**config.mk**
```make
export PLATFORM = ihp-sg13g2
export DESIGN_NAME = synapse_row_scheduler_flat
export DESIGN_NICKNAME = d
export VERILOG_FILES = /design/src/rtl/synapse_row_scheduler_pkg.sv /design/src/rtl/synapse_row_scheduler_if.sv /design/src/rtl/synapse_row_scheduler_sum.sv /design/src/rtl/synapse_row_scheduler.sv /design/src/flat_wrapper.sv
export SDC_FILE = /design/constraint.sdc
export NUM_CORES = 1
export LEC_CHECK = 0
export BUFFER_PORTS_ARGS = -buffer_cell sg13g2_buf_2
export CAP_MARGIN = 20
export CORE_AREA = 18 18 81 84
export CTS_BUF_LIST = sg13g2_buf_8 sg13g2_buf_16
export CTS_CLUSTER_DIAMETER = 100
export DETAILED_ROUTE_END_ITERATION = 6
export DIE_AREA = 0 0 99 102
export HOLD_SLACK_MARGIN = 0.08
export PLACE_DENSITY = 0.87
export SLEW_MARGIN = 30
export SYNTH_ARGS = -nofsm -noshare
export SYNTH_HDL_FRONTEND = slang
export SYNTH_SLANG_ARGS = --single-unit
export TNS_END_PERCENT = 1
```
**constraint.sdc**
```tcl
create_clock -name clk -period 2.4 [get_ports clk]
set_input_delay 0.12 -clock clk [delete_from_list [all_inputs] [get_ports clk]]
set_output_delay 0.12 -clock clk [all_outputs]
set_load 0.02 [all_outputs]
```
**src/rtl/synapse_row_scheduler_pkg.sv**
```systemverilog
// Shared types and constants for the synapse row scheduler:
// FSM state enum, current width/limits, weight-pair field positions.
package synapse_row_scheduler_pkg;

  typedef enum logic [2:0] {
    S_IDLE,
    S_FETCH,
    S_CALC,
    S_OUT,
    S_DONE
  } state_e;

  localparam int CUR_W   = 6;
  localparam int CUR_MAX = 31;
  localparam int CUR_MIN = -32;

  localparam int W_ZERO_BIT = 0;
  localparam int W_SIGN_BIT = 1;

  function automatic logic signed [CUR_W-1:0]
    clamp_cur(input int v);
    if (v > CUR_MAX) begin
      return CUR_W'(CUR_MAX);
    end else if (v < CUR_MIN) begin
      return CUR_W'(CUR_MIN);
    end
    return CUR_W'(v);
  endfunction

endpackage

```
**src/rtl/synapse_row_scheduler_if.sv**
```systemverilog
// Weight-memory read port plus current valid/ready output channel.
// master: scheduler side; slave: memory + downstream consumer side.
interface synapse_row_scheduler_if
  import synapse_row_scheduler_pkg::*;
#(
  parameter int M  = 4,
  parameter int AW = 3
);

  logic                    weight_rd_en;
  logic [AW-1:0]           weight_addr;
  logic [2*M-1:0]          weight_rdata;
  logic                    current_valid;
  logic                    current_ready;
  logic signed [CUR_W-1:0] current_value;
  logic [AW-1:0]           current_neuron;

  modport master (
    output weight_rd_en,
    output weight_addr,
    input  weight_rdata,
    output current_valid,
    input  current_ready,
    output current_value,
    output current_neuron
  );

  modport slave (
    input  weight_rd_en,
    input  weight_addr,
    output weight_rdata,
    input  current_valid,
    output current_ready,
    input  current_value,
    input  current_neuron
  );

endinterface

```
**src/rtl/synapse_row_scheduler_sum.sv**
```systemverilog
// Signed sum of spike-gated +/-1 synapse weights, clamped to 6 bits.
// Ports: spikes_i (M), weights_i (2*M pairs {sign,zero}), sum_o.
module spike_weight_sum
  import synapse_row_scheduler_pkg::*;
#(
  parameter int M = 4
) (
  input  logic [M-1:0]            spikes_i,
  input  logic [2*M-1:0]          weights_i,
  output logic signed [CUR_W-1:0] sum_o
);

  int acc;

  always_comb begin
    acc = 0;
    for (int i = 0; i < M; i++) begin
      if (spikes_i[i] &&
          !weights_i[2*i+W_ZERO_BIT]) begin
        if (weights_i[2*i+W_SIGN_BIT]) begin
          acc = acc - 1;
        end else begin
          acc = acc + 1;
        end
      end
    end
    sum_o = clamp_cur(acc);
  end

endmodule

```
**src/rtl/synapse_row_scheduler.sv**
```systemverilog
// Per-layer scheduler: fetch each neuron's weight row, form its input current.
// Ports: clk, reset_n, start, abort, input_spikes, bus (master), busy, done.
module synapse_row_scheduler
  import synapse_row_scheduler_pkg::*;
#(
  parameter int M  = 4,
  parameter int N  = 8,
  parameter int AW = $clog2(N)
) (
  input  logic         clk,
  input  logic         reset_n,
  input  logic         start,
  input  logic         abort,
  input  logic [M-1:0] input_spikes,
  synapse_row_scheduler_if.master bus,
  output logic         busy,
  output logic         done
);

  state_e                  state_q, state_d;
  logic [AW-1:0]           idx_q, idx_d;
  logic [M-1:0]            spk_q, spk_d;
  logic signed [CUR_W-1:0] val_q, val_d;
  logic [AW-1:0]           nrn_q, nrn_d;
  logic                    vld_q, vld_d;
  logic signed [CUR_W-1:0] sum;

  spike_weight_sum #(.M(M)) u_sum (
    .spikes_i  (spk_q),
    .weights_i (bus.weight_rdata),
    .sum_o     (sum)
  );

  always_ff @(posedge clk or negedge reset_n) begin
    if (!reset_n) begin
      state_q <= S_IDLE;
      idx_q   <= '0;
      spk_q   <= '0;
      val_q   <= '0;
      nrn_q   <= '0;
      vld_q   <= 1'b0;
    end else begin
      state_q <= state_d;
      idx_q   <= idx_d;
      spk_q   <= spk_d;
      val_q   <= val_d;
      nrn_q   <= nrn_d;
      vld_q   <= vld_d;
    end
  end

  always_comb begin
    state_d = state_q;
    idx_d   = idx_q;
    spk_d   = spk_q;
    val_d   = val_q;
    nrn_d   = nrn_q;
    vld_d   = vld_q;
    // abort outranks any handshake in flight
    if (abort && state_q != S_IDLE) begin
      state_d = S_IDLE;
      vld_d   = 1'b0;
    end else begin
      unique case (state_q)
        S_IDLE: begin
          if (start) begin
            spk_d   = input_spikes;
            idx_d   = '0;
            state_d = S_FETCH;
          end
        end
        S_FETCH: state_d = S_CALC;
        S_CALC: begin
          val_d   = sum;
          nrn_d   = idx_q;
          vld_d   = 1'b1;
          state_d = S_OUT;
        end
        S_OUT: begin
          if (bus.current_ready) begin
            vld_d = 1'b0;
            if (idx_q == AW'(N-1)) begin
              state_d = S_DONE;
            end else begin
              idx_d   = idx_q + AW'(1);
              state_d = S_FETCH;
            end
          end
        end
        S_DONE:  state_d = S_IDLE;
        default: state_d = S_IDLE;
      endcase
    end
  end

  assign bus.weight_rd_en   = (state_q == S_FETCH);
  assign bus.weight_addr    = idx_q;
  assign bus.current_valid  = vld_q;
  assign bus.current_value  = val_q;
  assign bus.current_neuron = nrn_q;
  assign busy = (state_q != S_IDLE);
  assign done = (state_q == S_DONE);

endmodule

```
**src/flat_wrapper.sv**
```systemverilog
// flat-port wrapper written by rule: the top's interface ports become plain ports
module synapse_row_scheduler_flat import synapse_row_scheduler_pkg::*;
#(
  parameter int M  = 4,
  parameter int N  = 8,
  parameter int AW = $clog2(N)
)
  (clk, reset_n, start, abort, input_spikes, busy, done, bus_weight_rd_en, bus_weight_addr, bus_weight_rdata, bus_current_valid, bus_current_ready, bus_current_value, bus_current_neuron);
  synapse_row_scheduler_if #(.M(M), .AW(AW)) bus_i ();
  input  logic clk;
  input  logic reset_n;
  input  logic start;
  input  logic abort;
  input  logic [M-1:0] input_spikes;
  output logic busy;
  output logic done;
  output wire logic [$bits(bus_i.weight_rd_en)-1:0] bus_weight_rd_en;
  output wire logic [$bits(bus_i.weight_addr)-1:0] bus_weight_addr;
  input wire logic [$bits(bus_i.weight_rdata)-1:0] bus_weight_rdata;
  output wire logic [$bits(bus_i.current_valid)-1:0] bus_current_valid;
  input wire logic [$bits(bus_i.current_ready)-1:0] bus_current_ready;
  output wire logic [$bits(bus_i.current_value)-1:0] bus_current_value;
  output wire logic [$bits(bus_i.current_neuron)-1:0] bus_current_neuron;
  assign bus_weight_rd_en = bus_i.weight_rd_en;
  assign bus_weight_addr = bus_i.weight_addr;
  assign bus_i.weight_rdata = bus_weight_rdata;
  assign bus_current_valid = bus_i.current_valid;
  assign bus_i.current_ready = bus_current_ready;
  assign bus_current_value = bus_i.current_value;
  assign bus_current_neuron = bus_i.current_neuron;
  synapse_row_scheduler #(.M(M), .N(N), .AW(AW)) u_core (.clk(clk), .reset_n(reset_n), .start(start), .abort(abort), .input_spikes(input_spikes), .bus(bus_i), .busy(busy), .done(done));
endmodule
```
# Yosys cells after proc, flatten, opt, wreduce, memory -nomap -nowiden
# Cells that the tools add are included.
# totals
reg_bits,20
output_inout_bits,16
elab_cells,69
# op_classes
add_sub_neg,7
n_lt_le_gt_ge,2
eq_ne,10
n_mux,25
bitwise,1
reduce_logical,18
# ops
operator,n
32-bit two-way mux,8
"32-bit by 2-bit adder with 32-bit output, second input constant",3
"32-bit by 2-bit subtractor with 32-bit output, second input constant",3
"32-bit by 6-bit greater-than comparator with 1-bit output, second input constant",1
"32-bit by 6-bit less-than comparator with 1-bit output, second input constant",1
3-bit two-way mux,7
6-bit two-way mux,3
3-bit one-hot mux with 4 select lines,1
"3-bit by 2-bit equality test with 1-bit output, second input constant",2
"3-bit equality test, second input constant",2
"2-bit != test, second input constant",3
"3-bit by 2-bit != test with 1-bit output, second input constant",2
3-bit one-hot mux with 2 select lines,1
2-bit AND reduction,3
3-bit nonzero test,2
1-bit logical AND,5
5-bit AND reduction,1
1-bit zero test,4
1-bit two-way mux,4
"3-bit by 1-bit adder with 3-bit output, second input constant",1
"3-bit by 1-bit equality test with 1-bit output, second input constant",1
3-bit zero test,1
3-bit AND reduction,1
1-bit one-hot mux with 2 select lines,1
2 further kinds,2

# Logic depth before layout (Yosys ltp)
# Gate-level depths: netlist (run 1).
# logic_depth
ltp_word,16
depth_mapped,8

# Cells and area by module
# A second synthesis (run 1) with hierarchy kept.
# hier_totals
cells_unflattened,152
area_unflattened_um2,2447.6
# modules_own_cells
module,instances,cells_each,area_per_inst_um2
synapse_row_scheduler,1,77,1671.0
spike_weight_sum,1,75,776.6

# Least setup slack after synthesis (run 1)
# Ideal clock, no wire load.
# synth_timing
path_kind,flip-flop to flip-flop
from,reg u_core.spk_q[0]
to,"reg u_core.val_q[5], in the netlist u_core.bus.current_value[5]"
arrival_ns,1.066
required_time_ns,2.262
setup_slack_ns,1.196
stages_incl_launch_ff,8
n_path_buf,0
cell_sequence,dfrbpq_1 nor2b_2 mux2_1 a221oi_1 nand2b_1 a21o_2 o21ai_1 a221oi_1
# synth_between
elab_chain_cells,15
elab_cells_between_ends,20
cone_classes,6 x add/sub; 2 x order compare; 11 x mux; 1 x reduce/logical
# synth_rtl
item,line_no,rtl
from (decl),synapse_row_scheduler.sv:22,"logic [M-1:0] spk_q, spk_d;"
from (signal assigned),synapse_row_scheduler.sv:45,spk_q <= spk_d;
1-bit logical AND *,synapse_row_scheduler_sum.sv:18,if (spikes_i[i] &&
32-bit two-way mux *,synapse_row_scheduler_sum.sv:18,
32-bit by 2-bit adder with 32-bit output / 32-bit by 2-bit subtractor with 32-bit output (equally long branches),"synapse_row_scheduler_sum.sv:23, synapse_row_scheduler_sum.sv:21",
32-bit two-way mux,synapse_row_scheduler_sum.sv:20,if (weights_i[2*i+W_SIGN_BIT]) begin
32-bit two-way mux *,synapse_row_scheduler_sum.sv:18,
32-bit by 2-bit adder with 32-bit output / 32-bit by 2-bit subtractor with 32-bit output (equally long branches),"synapse_row_scheduler_sum.sv:23, synapse_row_scheduler_sum.sv:21",
32-bit two-way mux,synapse_row_scheduler_sum.sv:20,
32-bit two-way mux *,synapse_row_scheduler_sum.sv:18,
32-bit by 2-bit adder with 32-bit output / 32-bit by 2-bit subtractor with 32-bit output (equally long branches),"synapse_row_scheduler_sum.sv:23, synapse_row_scheduler_sum.sv:21",
32-bit two-way mux,synapse_row_scheduler_sum.sv:20,
32-bit two-way mux *,synapse_row_scheduler_sum.sv:18,
32-bit by 6-bit less-than comparator with 1-bit output,synapse_row_scheduler_pkg.sv:24,end else if (v < CUR_MIN) begin
1-bit two-way mux,synapse_row_scheduler_pkg.sv:24,
1-bit two-way mux,synapse_row_scheduler_pkg.sv:22,if (v > CUR_MAX) begin
6-bit two-way mux *,synapse_row_scheduler_pkg.sv:27,return CUR_W'(v);
to (signal assigned),synapse_row_scheduler.sv:46,val_q <= val_d;
to (decl),synapse_row_scheduler.sv:23,"logic signed [CUR_W-1:0] val_q, val_d;"
# Mark *: on every way between the ends. The rest lies on a longest branch, timed or not.
# A chain may end at the register's enable or synchronous reset.

# Worst setup path in the final report (run 1)
# layout_timing
from,reg u_core.spk_q[1]
to,"reg u_core.val_q[1], in the netlist u_core.bus.current_value[1]"
# layout_between
elab_chain_cells,12
elab_cells_between_ends,16
cone_classes,4 x add/sub; 2 x order compare; 9 x mux; 1 x reduce/logical
# layout_rtl
item,line_no
1-bit logical AND *,synapse_row_scheduler_sum.sv:18
32-bit two-way mux *,synapse_row_scheduler_sum.sv:18
32-bit by 2-bit adder with 32-bit output / 32-bit by 2-bit subtractor with 32-bit output (equally long branches),"synapse_row_scheduler_sum.sv:23, synapse_row_scheduler_sum.sv:21"
32-bit two-way mux,synapse_row_scheduler_sum.sv:20
32-bit two-way mux *,synapse_row_scheduler_sum.sv:18
32-bit by 2-bit adder with 32-bit output / 32-bit by 2-bit subtractor with 32-bit output (equally long branches),"synapse_row_scheduler_sum.sv:23, synapse_row_scheduler_sum.sv:21"
32-bit two-way mux,synapse_row_scheduler_sum.sv:20
32-bit two-way mux *,synapse_row_scheduler_sum.sv:18
32-bit by 6-bit less-than comparator with 1-bit output,synapse_row_scheduler_pkg.sv:24
1-bit two-way mux,synapse_row_scheduler_pkg.sv:24
1-bit two-way mux,synapse_row_scheduler_pkg.sv:22
6-bit two-way mux *,synapse_row_scheduler_pkg.sv:27
# Marked as above.

==> flow_metrics.env, run 1 <==
export IMPL_place_ws_ns=0.9757
export IMPL_drc=0
export IMPL_slew_limit_headroom=0.8779
export IMPL_cts_tree="done"
export IMPL_start_util=0.5543
export IMPL_yosysMostFrequentCell="dfrbpq_1"
export IMPL_path_delay_family="XOR/XNOR gates"
export IMPL_grt_use_total=0.06268
export IMPL_first_global_vias=1170
export IMPL_cts_buffers=5
export IMPL_worst_setup_path_type="reg2reg"
export IMPL_postSynthAreaPerCell_um2=15.02
export IMPL_status="completed"
export IMPL_synth_comb_area_leader="simple AND/OR/NAND/NOR gates"
export IMPL_finalNetCount=204
export IMPL_synth_top_cell_area_share=0.3968
export IMPL_antenna_cells=0
export IMPL_crit_path_cell_trace="nor2b_2 > buf_1 > xnor2_1 > o21ai_1 > xor2_1 > o21ai_1 > xor2_1 > o21ai_1"
export IMPL_crit_buf_inv=1
export IMPL_firstDrtPassIters=4
export IMPL_coreArea_um2=4010
export IMPL_ir_worst_vdd_mv=4.023
export IMPL_clock_sinks=18
export IMPL_synth_cell_type_count=30
export IMPL_cts_htree_levels=2
export IMPL_fin_ws_ns=0.9593
export IMPL_synth_area_mux_share=0.07347
export IMPL_ys_warn_count=1
export IMPL_yosys_top_cells_count="dfrbpq_1 (18), o21ai_1 (16), nand2_1 (15), nor2_1 (14), mux2_1 (9)"
export IMPL_yosysSeqAreaShare=0.3968
export IMPL_power_static_leakage_nw=101.7
export IMPL_fin_setup_tns_ns=0
export IMPL_die_h_um=102
export IMPL_synth_compound_area_frac=0.1583
export IMPL_hold_viol_final=0
export IMPL_worstPathMaxFanout=8
export IMPL_rsz0062_at_grt="false"
export IMPL_grt_pass1_wl_um=7128
export IMPL_dpl_instance_area_um2=2480
export IMPL_min_period_over_period=0.6003
export IMPL_die_w_um=99
export IMPL_drive_above_1_share=0.2299
export IMPL_root_buffer="buf_8"
export IMPL_areaGrowthSynthToFinish_pct=17.39
export IMPL_fin_skew_ns=0.002073
export IMPL_vias=1174
export IMPL_syn_nets=165
export IMPL_dp_hpwl_um=3520
export IMPL_synth_top_area_cell="dfrbpq_1"
export IMPL_end_kind="flop"
export IMPL_fmax_mhz=694.1
export IMPL_place_congestion=0.4942
export IMPL_synth_flop_cell="dfrbpq_1"
export IMPL_synth_area_leaders="dfrbpq_1 (40%), mux2_1 (7.3%), o21ai_1 (6.5%)"
export IMPL_grt_overflow_total=0
export IMPL_clk_path_buf_depth=2
export IMPL_synth_cells=148
export IMPL_via_per_inst=6.278
export IMPL_synth_xor_xnor_area_share=0.04572
export IMPL_dr_first_iter_drc_count=82
export IMPL_path_clk_slew_ns=0.03
export IMPL_antenna_found_initial=0
export IMPL_syn_area_um2=2223
export IMPL_setup_viol=0
export IMPL_max_cap_viol_count=0
export IMPL_final_max_slew_viol_count=0
export IMPL_worstMarginPinSlew_ns=0.3062
export IMPL_slowest_stage="xnor2_1"
export IMPL_fin_crit_ns=1.441
export IMPL_worst_ep_arrival_time_ns=1.46
export IMPL_required_ns=2.42
export IMPL_grt_max_degree=9
export IMPL_critPathMaxStageDelay_ns=0.21
export IMPL_crit_top_cell="o21ai_1"
export IMPL_post_drt_wl_per_cell_um=23.08
export IMPL_power_per_cell_area_nw_per_um2=510.8
export IMPL_hp_class="in2reg"
export IMPL_drt_wl_total_um=4316
export IMPL_taps=0
export IMPL_synth_simple_gate_area_share=0.2817
export IMPL_final_instance_count_excl_fill=187
export IMPL_cts_setup_buffers=0
export IMPL_worstSetupStartpointType="flop"
export IMPL_synth_seq_cells=18
export IMPL_final_area_um2=2609
export IMPL_drv_fanout=0
export IMPL_postCtsHoldBufs=0
export IMPL_io_pins=33
export IMPL_portBuffers=32
export IMPL_row_count=17
export IMPL_cts_resized=0
export IMPL_dieArea_um2=10100
export IMPL_post_place_cells=180
export IMPL_antenna_left=0
export IMPL_clk_latency_ns=0.14
## routing by layer
metal / global-route usage / vias to the layer above / wire, um / part of all wire
Metal1: - / 613 / - / -
Metal2: 0.1735 / 530 / 2486 / 0.58
Metal3: 0.08621 / 31 / 1721 / 0.40
Metal4: 0 / 0 / 107 / 0.025
Metal5: 0 / - / 0 / 0
## path summary, 6_finish.rpt
kind / startpoint / endpoint / slack [ns] / cells after the start
max: u_core.spk_q[1] / u_core.bus.current_value[1] / 0.96 / 8
min: abort / u_core.state_q[1] / 0.14 / 2
max reg2reg: u_core.spk_q[1] / u_core.bus.current_value[1] / 0.96 / 8
min reg2reg: u_core.bus.current_value[0] / u_core.bus.current_value[0] / 0.28 / 2
max in group asynchronous: reset_n / u_core.bus.current_value[1] / 1.92 / 2
min in group asynchronous: reset_n / u_core.state_q[2] / 0.19 / 1
## kinds of logic after synthesis
group	after synthesis
multiplexers	9
buffers and inverters	10
XOR/XNOR	7
flip-flops	18
AND/OR/NAND/NOR	70
AO/OA/AOI/OAI	34
## placed cells by master, fill, tap and decap left out, drive strengths merged, types with 2 or more instances in the layout
master	Yosys	routed
nor4	2	2
nand2	15	15
nor2b	8	8
inv	4	6
a21oi	7	7
nor2	17	17
dfrbpq	18	18
xnor2	4	4
o21ai	16	16
nand3	3	3
nand2b	7	7
and2	4	4
a22oi	4	4
mux2	9	9
nor3	5	5
nand4	2	2
buf	6	43
a221oi	5	5
a21o	2	2
xor2	3	3
nand3b	4	4
## cell type report
type / instances / area (um2)
inverter: 4 / 21.77
clock inverter: 2 / 10.89
fill: 218 / 1401
sequential: 18 / 881.8
multi-input combinational: 120 / 1243
timing repair buffer: 38 / 333.9
clock buffer: 5 / 117.9
## through the flow
step	hold WS [ns]	power, mW	utilization
3_5_place_dp	0.2769	1.102	0.6186
6_report	0.1411	1.333	0.6507
5_1_grt	0.1413	1.408	0.6507
4_1_cts	0.1362	1.338	0.6507
2_1_floorplan	0.1814	0.9619	-
3_3_place_gp	0.2733	1.079	0.6186
## power by group
group,total (mW),switching (mW),internal (mW)
Sequential,0.625,0.0637,0.561
Clock,0.235,0.0794,0.156
Combinational,0.473,0.259,0.213
## flip-flops by register name, summed over array words and instances (netlist names)
name and cells:
u_core.bus.current_value 4, u_core.bus.weight_addr 3, u_core.state_q 3, u_core.spk_q 4
u_core.bus.current_valid 1, u_core.bus.current_neuron 3
No activity file was read; power rests on OpenSTA's default activity.
==> inputs of run 2 (changes only) <==
ABC_AREA = 1   (was unset)
CORE_AREA = unset   (was 18 18 81 84)
CORE_UTILIZATION = 53   (was unset)
DIE_AREA = unset   (was 0 0 99 102)
PLACE_DENSITY = 0.83   (was 0.87)
clock period = 1.5 ns   (was 2.4 ns; I/O delays follow)
==> flow_metrics.env, run 2 <==
export IMPL_power_static_leakage_nw=92.74
export IMPL_clk_latency_ns=0.14
export IMPL_hold_ws_ns=0.1249
export IMPL_yosys_top_cells_count="nand2_1 (19), dfrbpq_1 (18), inv_1 (18), nand2_2 (15), nor2_1 (12)"
export IMPL_grt_overflow_total=0
export IMPL_io_pins=33
export IMPL_status="completed"
export IMPL_die_h_um=97.64
export IMPL_coreArea_um2=3745
export IMPL_clk_path_buf_depth=2
export IMPL_worst_setup_path_type="reg2reg"
export IMPL_yosysMostFrequentCell="nand2_1"
export IMPL_synth_cells=149
export IMPL_portBuffers=32
export IMPL_grt_pass1_wl_um=6523
export IMPL_cts_setup_buffers=0
export IMPL_taps=0
export IMPL_postSynthAreaPerCell_um2=13.96
export IMPL_root_buffer="buf_8"
export IMPL_fin_crit_ns=1.180
export IMPL_die_w_um=97.64
export IMPL_antenna_left=0
export IMPL_synth_cell_type_count=26
export IMPL_required_ns=1.52
export IMPL_drc=0
export IMPL_finalNetCount=205
export IMPL_drt_wl_total_um=4028
export IMPL_clock_sinks=18
export IMPL_drv_fanout=0
export IMPL_synth_top_cell_area_share=0.4241
export IMPL_startpoint="u_core.spk_q[1]"
export IMPL_row_count=16
export IMPL_syn_area_um2=2079
export IMPL_cp_endpoint="u_core.bus.current_value[2]"
export IMPL_synth_top_area_cell="dfrbpq_1"
export IMPL_first_global_vias=1103
export IMPL_synth_area_leaders="dfrbpq_1 (42%), nand2_2 (7.9%), nand2_1 (6.6%)"
export IMPL_place_ws_ns=0.3263
export IMPL_post_place_cells=181
export IMPL_place_congestion=0.4917
export IMPL_reg2reg_slack_ns=0.32
export IMPL_final_instance_count_excl_fill=188
export IMPL_grt_max_degree=9
export IMPL_firstDrtPassIters=4
export IMPL_fmax_mhz=847.2
export IMPL_hp_class="in2reg"
export IMPL_timing_rr_start="u_core.spk_q[1]"
export IMPL_path_clk_slew_ns=0.03
export IMPL_worstPathMaxFanout=3
export IMPL_cts_resized=0
export IMPL_postCtsHoldBufs=0
export IMPL_end_kind="flop"
export IMPL_syn_nets=166
export IMPL_hold_viol_final=0
export IMPL_ir_worst_vdd_mv=4.365
export IMPL_fin_ws_ns=0.3197
export IMPL_cts_htree_levels=2
export IMPL_layout_common_cells="buf_2 (32), inv_1 (20), nand2_1 (19)"
export IMPL_reg2reg_to="u_core.bus.current_value[2]"
export IMPL_vias=1067
export IMPL_slew_limit_headroom=0.9050
export IMPL_n_fill_cell=193
export IMPL_final_common_cell="buf_2"
export IMPL_fin_skew_ns=0.002497
export IMPL_cts_buffers=5
export IMPL_dr_first_iter_drc_count=33
export IMPL_dp_hpwl_um=3257
export IMPL_worst_ep_arrival_time_ns=1.20
export IMPL_synth_seq_cells=18
export IMPL_fin_setup_tns_ns=0
export IMPL_synth_flop_cell="dfrbpq_1"
export IMPL_final_max_slew_viol_count=0
export IMPL_worstSetupStartpointType="flop"
export IMPL_rsz0062_at_grt="false"
export IMPL_rr_worst_depth=11
export IMPL_drive_above_1_share=0.3777
export IMPL_via_per_inst=5.676
export IMPL_worstMarginPinSlew_ns=0.2382
export IMPL_dieArea_um2=9533
export IMPL_start_util=0.5552
export IMPL_power_per_cell_area_nw_per_um2=881.8
export IMPL_antenna_found_initial=0
export IMPL_min_period_over_period=0.7869
export IMPL_antenna_cells=0
export IMPL_post_drt_wl_per_cell_um=21.43
export IMPL_ys_warn_count=1
export IMPL_setup_viol=0
export IMPL_max_cap_viol_count=0
export IMPL_yosysSeqAreaShare=0.4241
export IMPL_areaGrowthSynthToFinish_pct=20.16
export IMPL_cts_tree="done"
export IMPL_grt_use_total=0.06414
run 2: cell types whose count changed after synthesis, moves of 5 or more:
cell      previous run  this run
a21oi_2              0         5
inv_1                4        18
mux2_1               9         2
nand2_2              0        15
nand2b_1             7         1
nand3_1              3         9
nor2b_1              6         1
o21ai_1             16        10
run 2: report_power, final:
part | internal, mW | switching [mW]
Combinational | 0.319 | 0.500
Sequential | 0.916 | 0.0878
Clock | 0.249 | 0.131
run 2: critical path, stage by stage (launching register included):
cell and delay, ns:
dfrbpq_1 0.20, inv_1 0.07, nor2_2 0.08, nand2_2 0.07, nand3_1 0.08, nand2_2 0.08, nand2_2 0.04, nand3_1 0.15
a21oi_2 0.11, nor2_1 0.06, nor2b_2 0.05, a21oi_2 0.05
run 2: per-layer routing:
| metal | track usage | part of all wire | routed length, um | vias up |
|---|---|---|---|---|
| Metal1 | - | - | - | 570 |
| Metal4 | 0 | 0.017 | 68 | 0 |
| Metal2 | 0.1731 | 0.56 | 2262 | 474 |
| Metal5 | 0 | 0 | 0 | - |
| Metal3 | 0.09405 | 0.42 | 1697 | 23 |
run 2: worst min-delay path by stage:
stage | slack [ns] | cells past startpoint | from | to
detailed placement | 0.26 | 3 | input_spikes[1] | u_core.spk_q[1]
global placement | 0.25 | 3 | input_spikes[1] | u_core.spk_q[1]
floorplan | 0.17 | 0 | reset_n | u_core.bus.current_neuron[0]
global route | 0.11 | 3 | input_spikes[1] | u_core.spk_q[1]
CTS | 0.11 | 3 | input_spikes[1] | u_core.spk_q[1]
finish | 0.12 | 3 | input_spikes[1] | u_core.spk_q[1]
run 2: cells by family (layout without fill, tap and decap cells):
group	Yosys count	after routing	share of synthesized area
flip-flops	18	18	0.4241
multiplexers	2	2	0.01745
buffers and inverters	26	65	0.07679
AND/OR/NAND/NOR	74	74	0.3298
AO/OA/AOI/OAI	26	26	0.1309
XOR/XNOR	3	3	0.02094
run 2: final cells by class:
type	instances	area (um2)	area share
clock buffer	5	117.9	0.04720
timing repair buffer	35	312.1	0.1249
multi-input combinational	105	1038	0.4154
clock inverter	2	10.89	0.004357
inverter	23	137.9	0.05519
sequential	18	881.8	0.3529
run 2: through the flow:
step / instance area [um2] / power (mW) / util
floorplan: 2079 / 1.570 / -
global placement: 2370 / 1.790 / 0.6328
detailed placement: 2370 / 1.823 / 0.6328
CTS: 2498 / 2.213 / 0.6672
global route: 2498 / 2.336 / 0.6672
finish: 2498 / 2.203 / 0.6672
==> inputs of run 3 (changes only) <==
clock period = 1.2 ns   (was 1.5 ns; I/O delays follow)
==> flow_metrics.env, run 3 (synthesized netlist as in run 2, its figures left out) <==
export IMPL_hold_viol_final=0
export IMPL_fin_skew_ns=0.001611
export IMPL_cts_resized=0
export IMPL_wl_metal3_um=1523
export IMPL_slowest_stage="dfrbpq_1"
export IMPL_grt_overflow_total=0
export IMPL_taps=0
export IMPL_grt_max_degree=9
export IMPL_clk_latency_ns=0.14
export IMPL_via_per_inst=5.440
export IMPL_grt_use_total=0.06133
export IMPL_dp_hpwl_um=3105
export IMPL_drive_above_1_share=0.3822
export IMPL_die_h_um=97.64
export IMPL_clk_path_buf_depth=2
export IMPL_antenna_left=0
export IMPL_row_count=16
export IMPL_n_fill_cell=197
export IMPL_grt_pass1_wl_um=6336
export IMPL_dr_first_iter_drc_count=44
export IMPL_drt_wl_total_um=3762
export IMPL_final_common_cell="buf_2"
export IMPL_firstDrtPassIters=4
export IMPL_final_area_um2=2526
export IMPL_areaGrowthSynthToFinish_pct=21.47
export IMPL_end_kind="flop"
export IMPL_wl_metal2_um=2184
export IMPL_max_cap_viol_count=0
export IMPL_cts_tree="done"
export IMPL_hp_class="in2reg"
export IMPL_cts_htree_levels=2
export IMPL_fin_setup_tns_ns=0
export IMPL_slew_limit_headroom=0.9098
export IMPL_postCtsHoldBufs=0
export IMPL_antenna_found_initial=0
export IMPL_min_from="input_spikes[1]"
export IMPL_cts_buffers=5
export IMPL_status="completed"
export IMPL_coreArea_um2=3745
export IMPL_drc=0
export IMPL_metal4_length_um=54
export IMPL_min_path_cells=3
export IMPL_worst_setup_path_type="reg2reg"
export IMPL_first_global_vias=1092
export IMPL_post_drt_wl_per_cell_um=19.70
export IMPL_min_period_over_period=0.9559
export IMPL_root_buffer="buf_8"
export IMPL_drv_fanout=0
export IMPL_crit_top_cell="nand2_2"
export IMPL_power_per_cell_area_nw_per_um2=1089
export IMPL_fin_crit_ns=1.147
export IMPL_worstMarginPinSlew_ns=0.2260
export IMPL_required_ns=1.22
export IMPL_layout_common_cells="buf_2 (32), inv_1 (20), nand2_1 (19)"
export IMPL_worst_ep_arrival_time_ns=1.17
export IMPL_setup_viol=0
export IMPL_rr_worst_depth=14
export IMPL_rsz0062_at_grt="true"
export IMPL_path_clk_slew_ns=0.03
export IMPL_ir_worst_vdd_mv=9.795
export IMPL_worstSetupStartpointType="flop"
export IMPL_antenna_cells=0
export IMPL_crit_path_cell_trace="inv_1 > nor2_2 > nand2_2 > nand2_2 > nand2b_2 > inv_1 > nand2_2 > nand2_2 > nand2_2 > nand2_2 > nand2_1 > nor2_1 > nor2b_2 > a21oi_2"
export IMPL_timing_rr_start="u_core.spk_q[1]"
export IMPL_clock_sinks=18
export IMPL_io_pins=33
export IMPL_worstPathMaxFanout=3
export IMPL_vias=1039
export IMPL_critPathMaxStageDelay_ns=0.20
export IMPL_fmax_mhz=871.7
export IMPL_die_w_um=97.64
export IMPL_dieArea_um2=9533
export IMPL_reg2reg_to="u_core.bus.current_value[2]"
export IMPL_min_to="u_core.spk_q[1]"
export IMPL_final_max_slew_viol_count=0
export IMPL_place_congestion=0.4909
export IMPL_reg2reg_slack_ns=0.05
export IMPL_finalNetCount=208
export IMPL_power_static_leakage_nw=89.66
export IMPL_dpl_instance_area_um2=2391
export IMPL_cts_setup_buffers=0
export IMPL_portBuffers=32
export IMPL_start_util=0.5552
[run 3: cell count changes in the layout (fill, tap and decap cells not counted), sizes merged]
cell,before,now
buf,40,43
[run 3: final cells by class]
cell class                      instances  area [um2]  area share
Multi-Input combinational cell        105        1041      0.4124
Sequential cell                        18       883.6      0.3499
Timing Repair Buffer                   38       333.9      0.1322
Inverter                               23       137.9     0.05460
Clock buffer                            5       117.9     0.04670
Clock inverter                          2       10.89    0.004310
[run 3: worst max-delay path: cells and delay by family (launching register included)]
kind,cells,cell delay (ns)
simple gates,11,0.66
flops,1,0.20
buf+inv,2,0.11
compound gates,1,0.06
[run 3: worst max path at each step]
stage	cells past startpoint	startpoint	endpoint	slack (ns)
6_report	14	u_core.spk_q[1]	u_core.bus.current_value[2]	0.05
2_1_floorplan	8	u_core.state_q[0]	u_core.bus.weight_addr[0]	0.15
4_1_cts	11	u_core.spk_q[0]	u_core.bus.current_value[2]	0.06
3_5_place_dp	11	u_core.spk_q[0]	u_core.bus.current_value[2]	0.06
3_3_place_gp	13	u_core.spk_q[0]	u_core.bus.current_value[2]	0.09
5_1_grt	11	u_core.spk_q[1]	u_core.bus.current_value[2]	-0.04
[run 3: power breakdown]
part | switching [mW] | internal (mW)
registers | 0.110 | 1.15
logic | 0.609 | 0.408
clock network | 0.163 | 0.311
[run 3: per-stage QoR]
step	hold WS, ns	power (mW)	setup WS (ns)	utilization	instances
4_1_cts	0.08857	2.761	0.05737	0.6730	191
6_report	0.08998	2.750	0.05288	0.6744	191
3_3_place_gp	0.2282	2.247	0.08982	0.6386	184
2_1_floorplan	0.1570	1.963	0.1458	-	149
3_5_place_dp	0.2344	2.280	0.06317	0.6386	184
5_1_grt	0.09524	2.931	-0.04052	0.6744	191
[run 3: metal layers]
metal / vias up / track usage / share of wire
Metal1: 576 / - / -
Metal2: 445 / 0.1657 / 0.58
Metal3: 18 / 0.08978 / 0.40
Metal4: 0 / 0 / 0.014
Metal5: - / 0 / 0
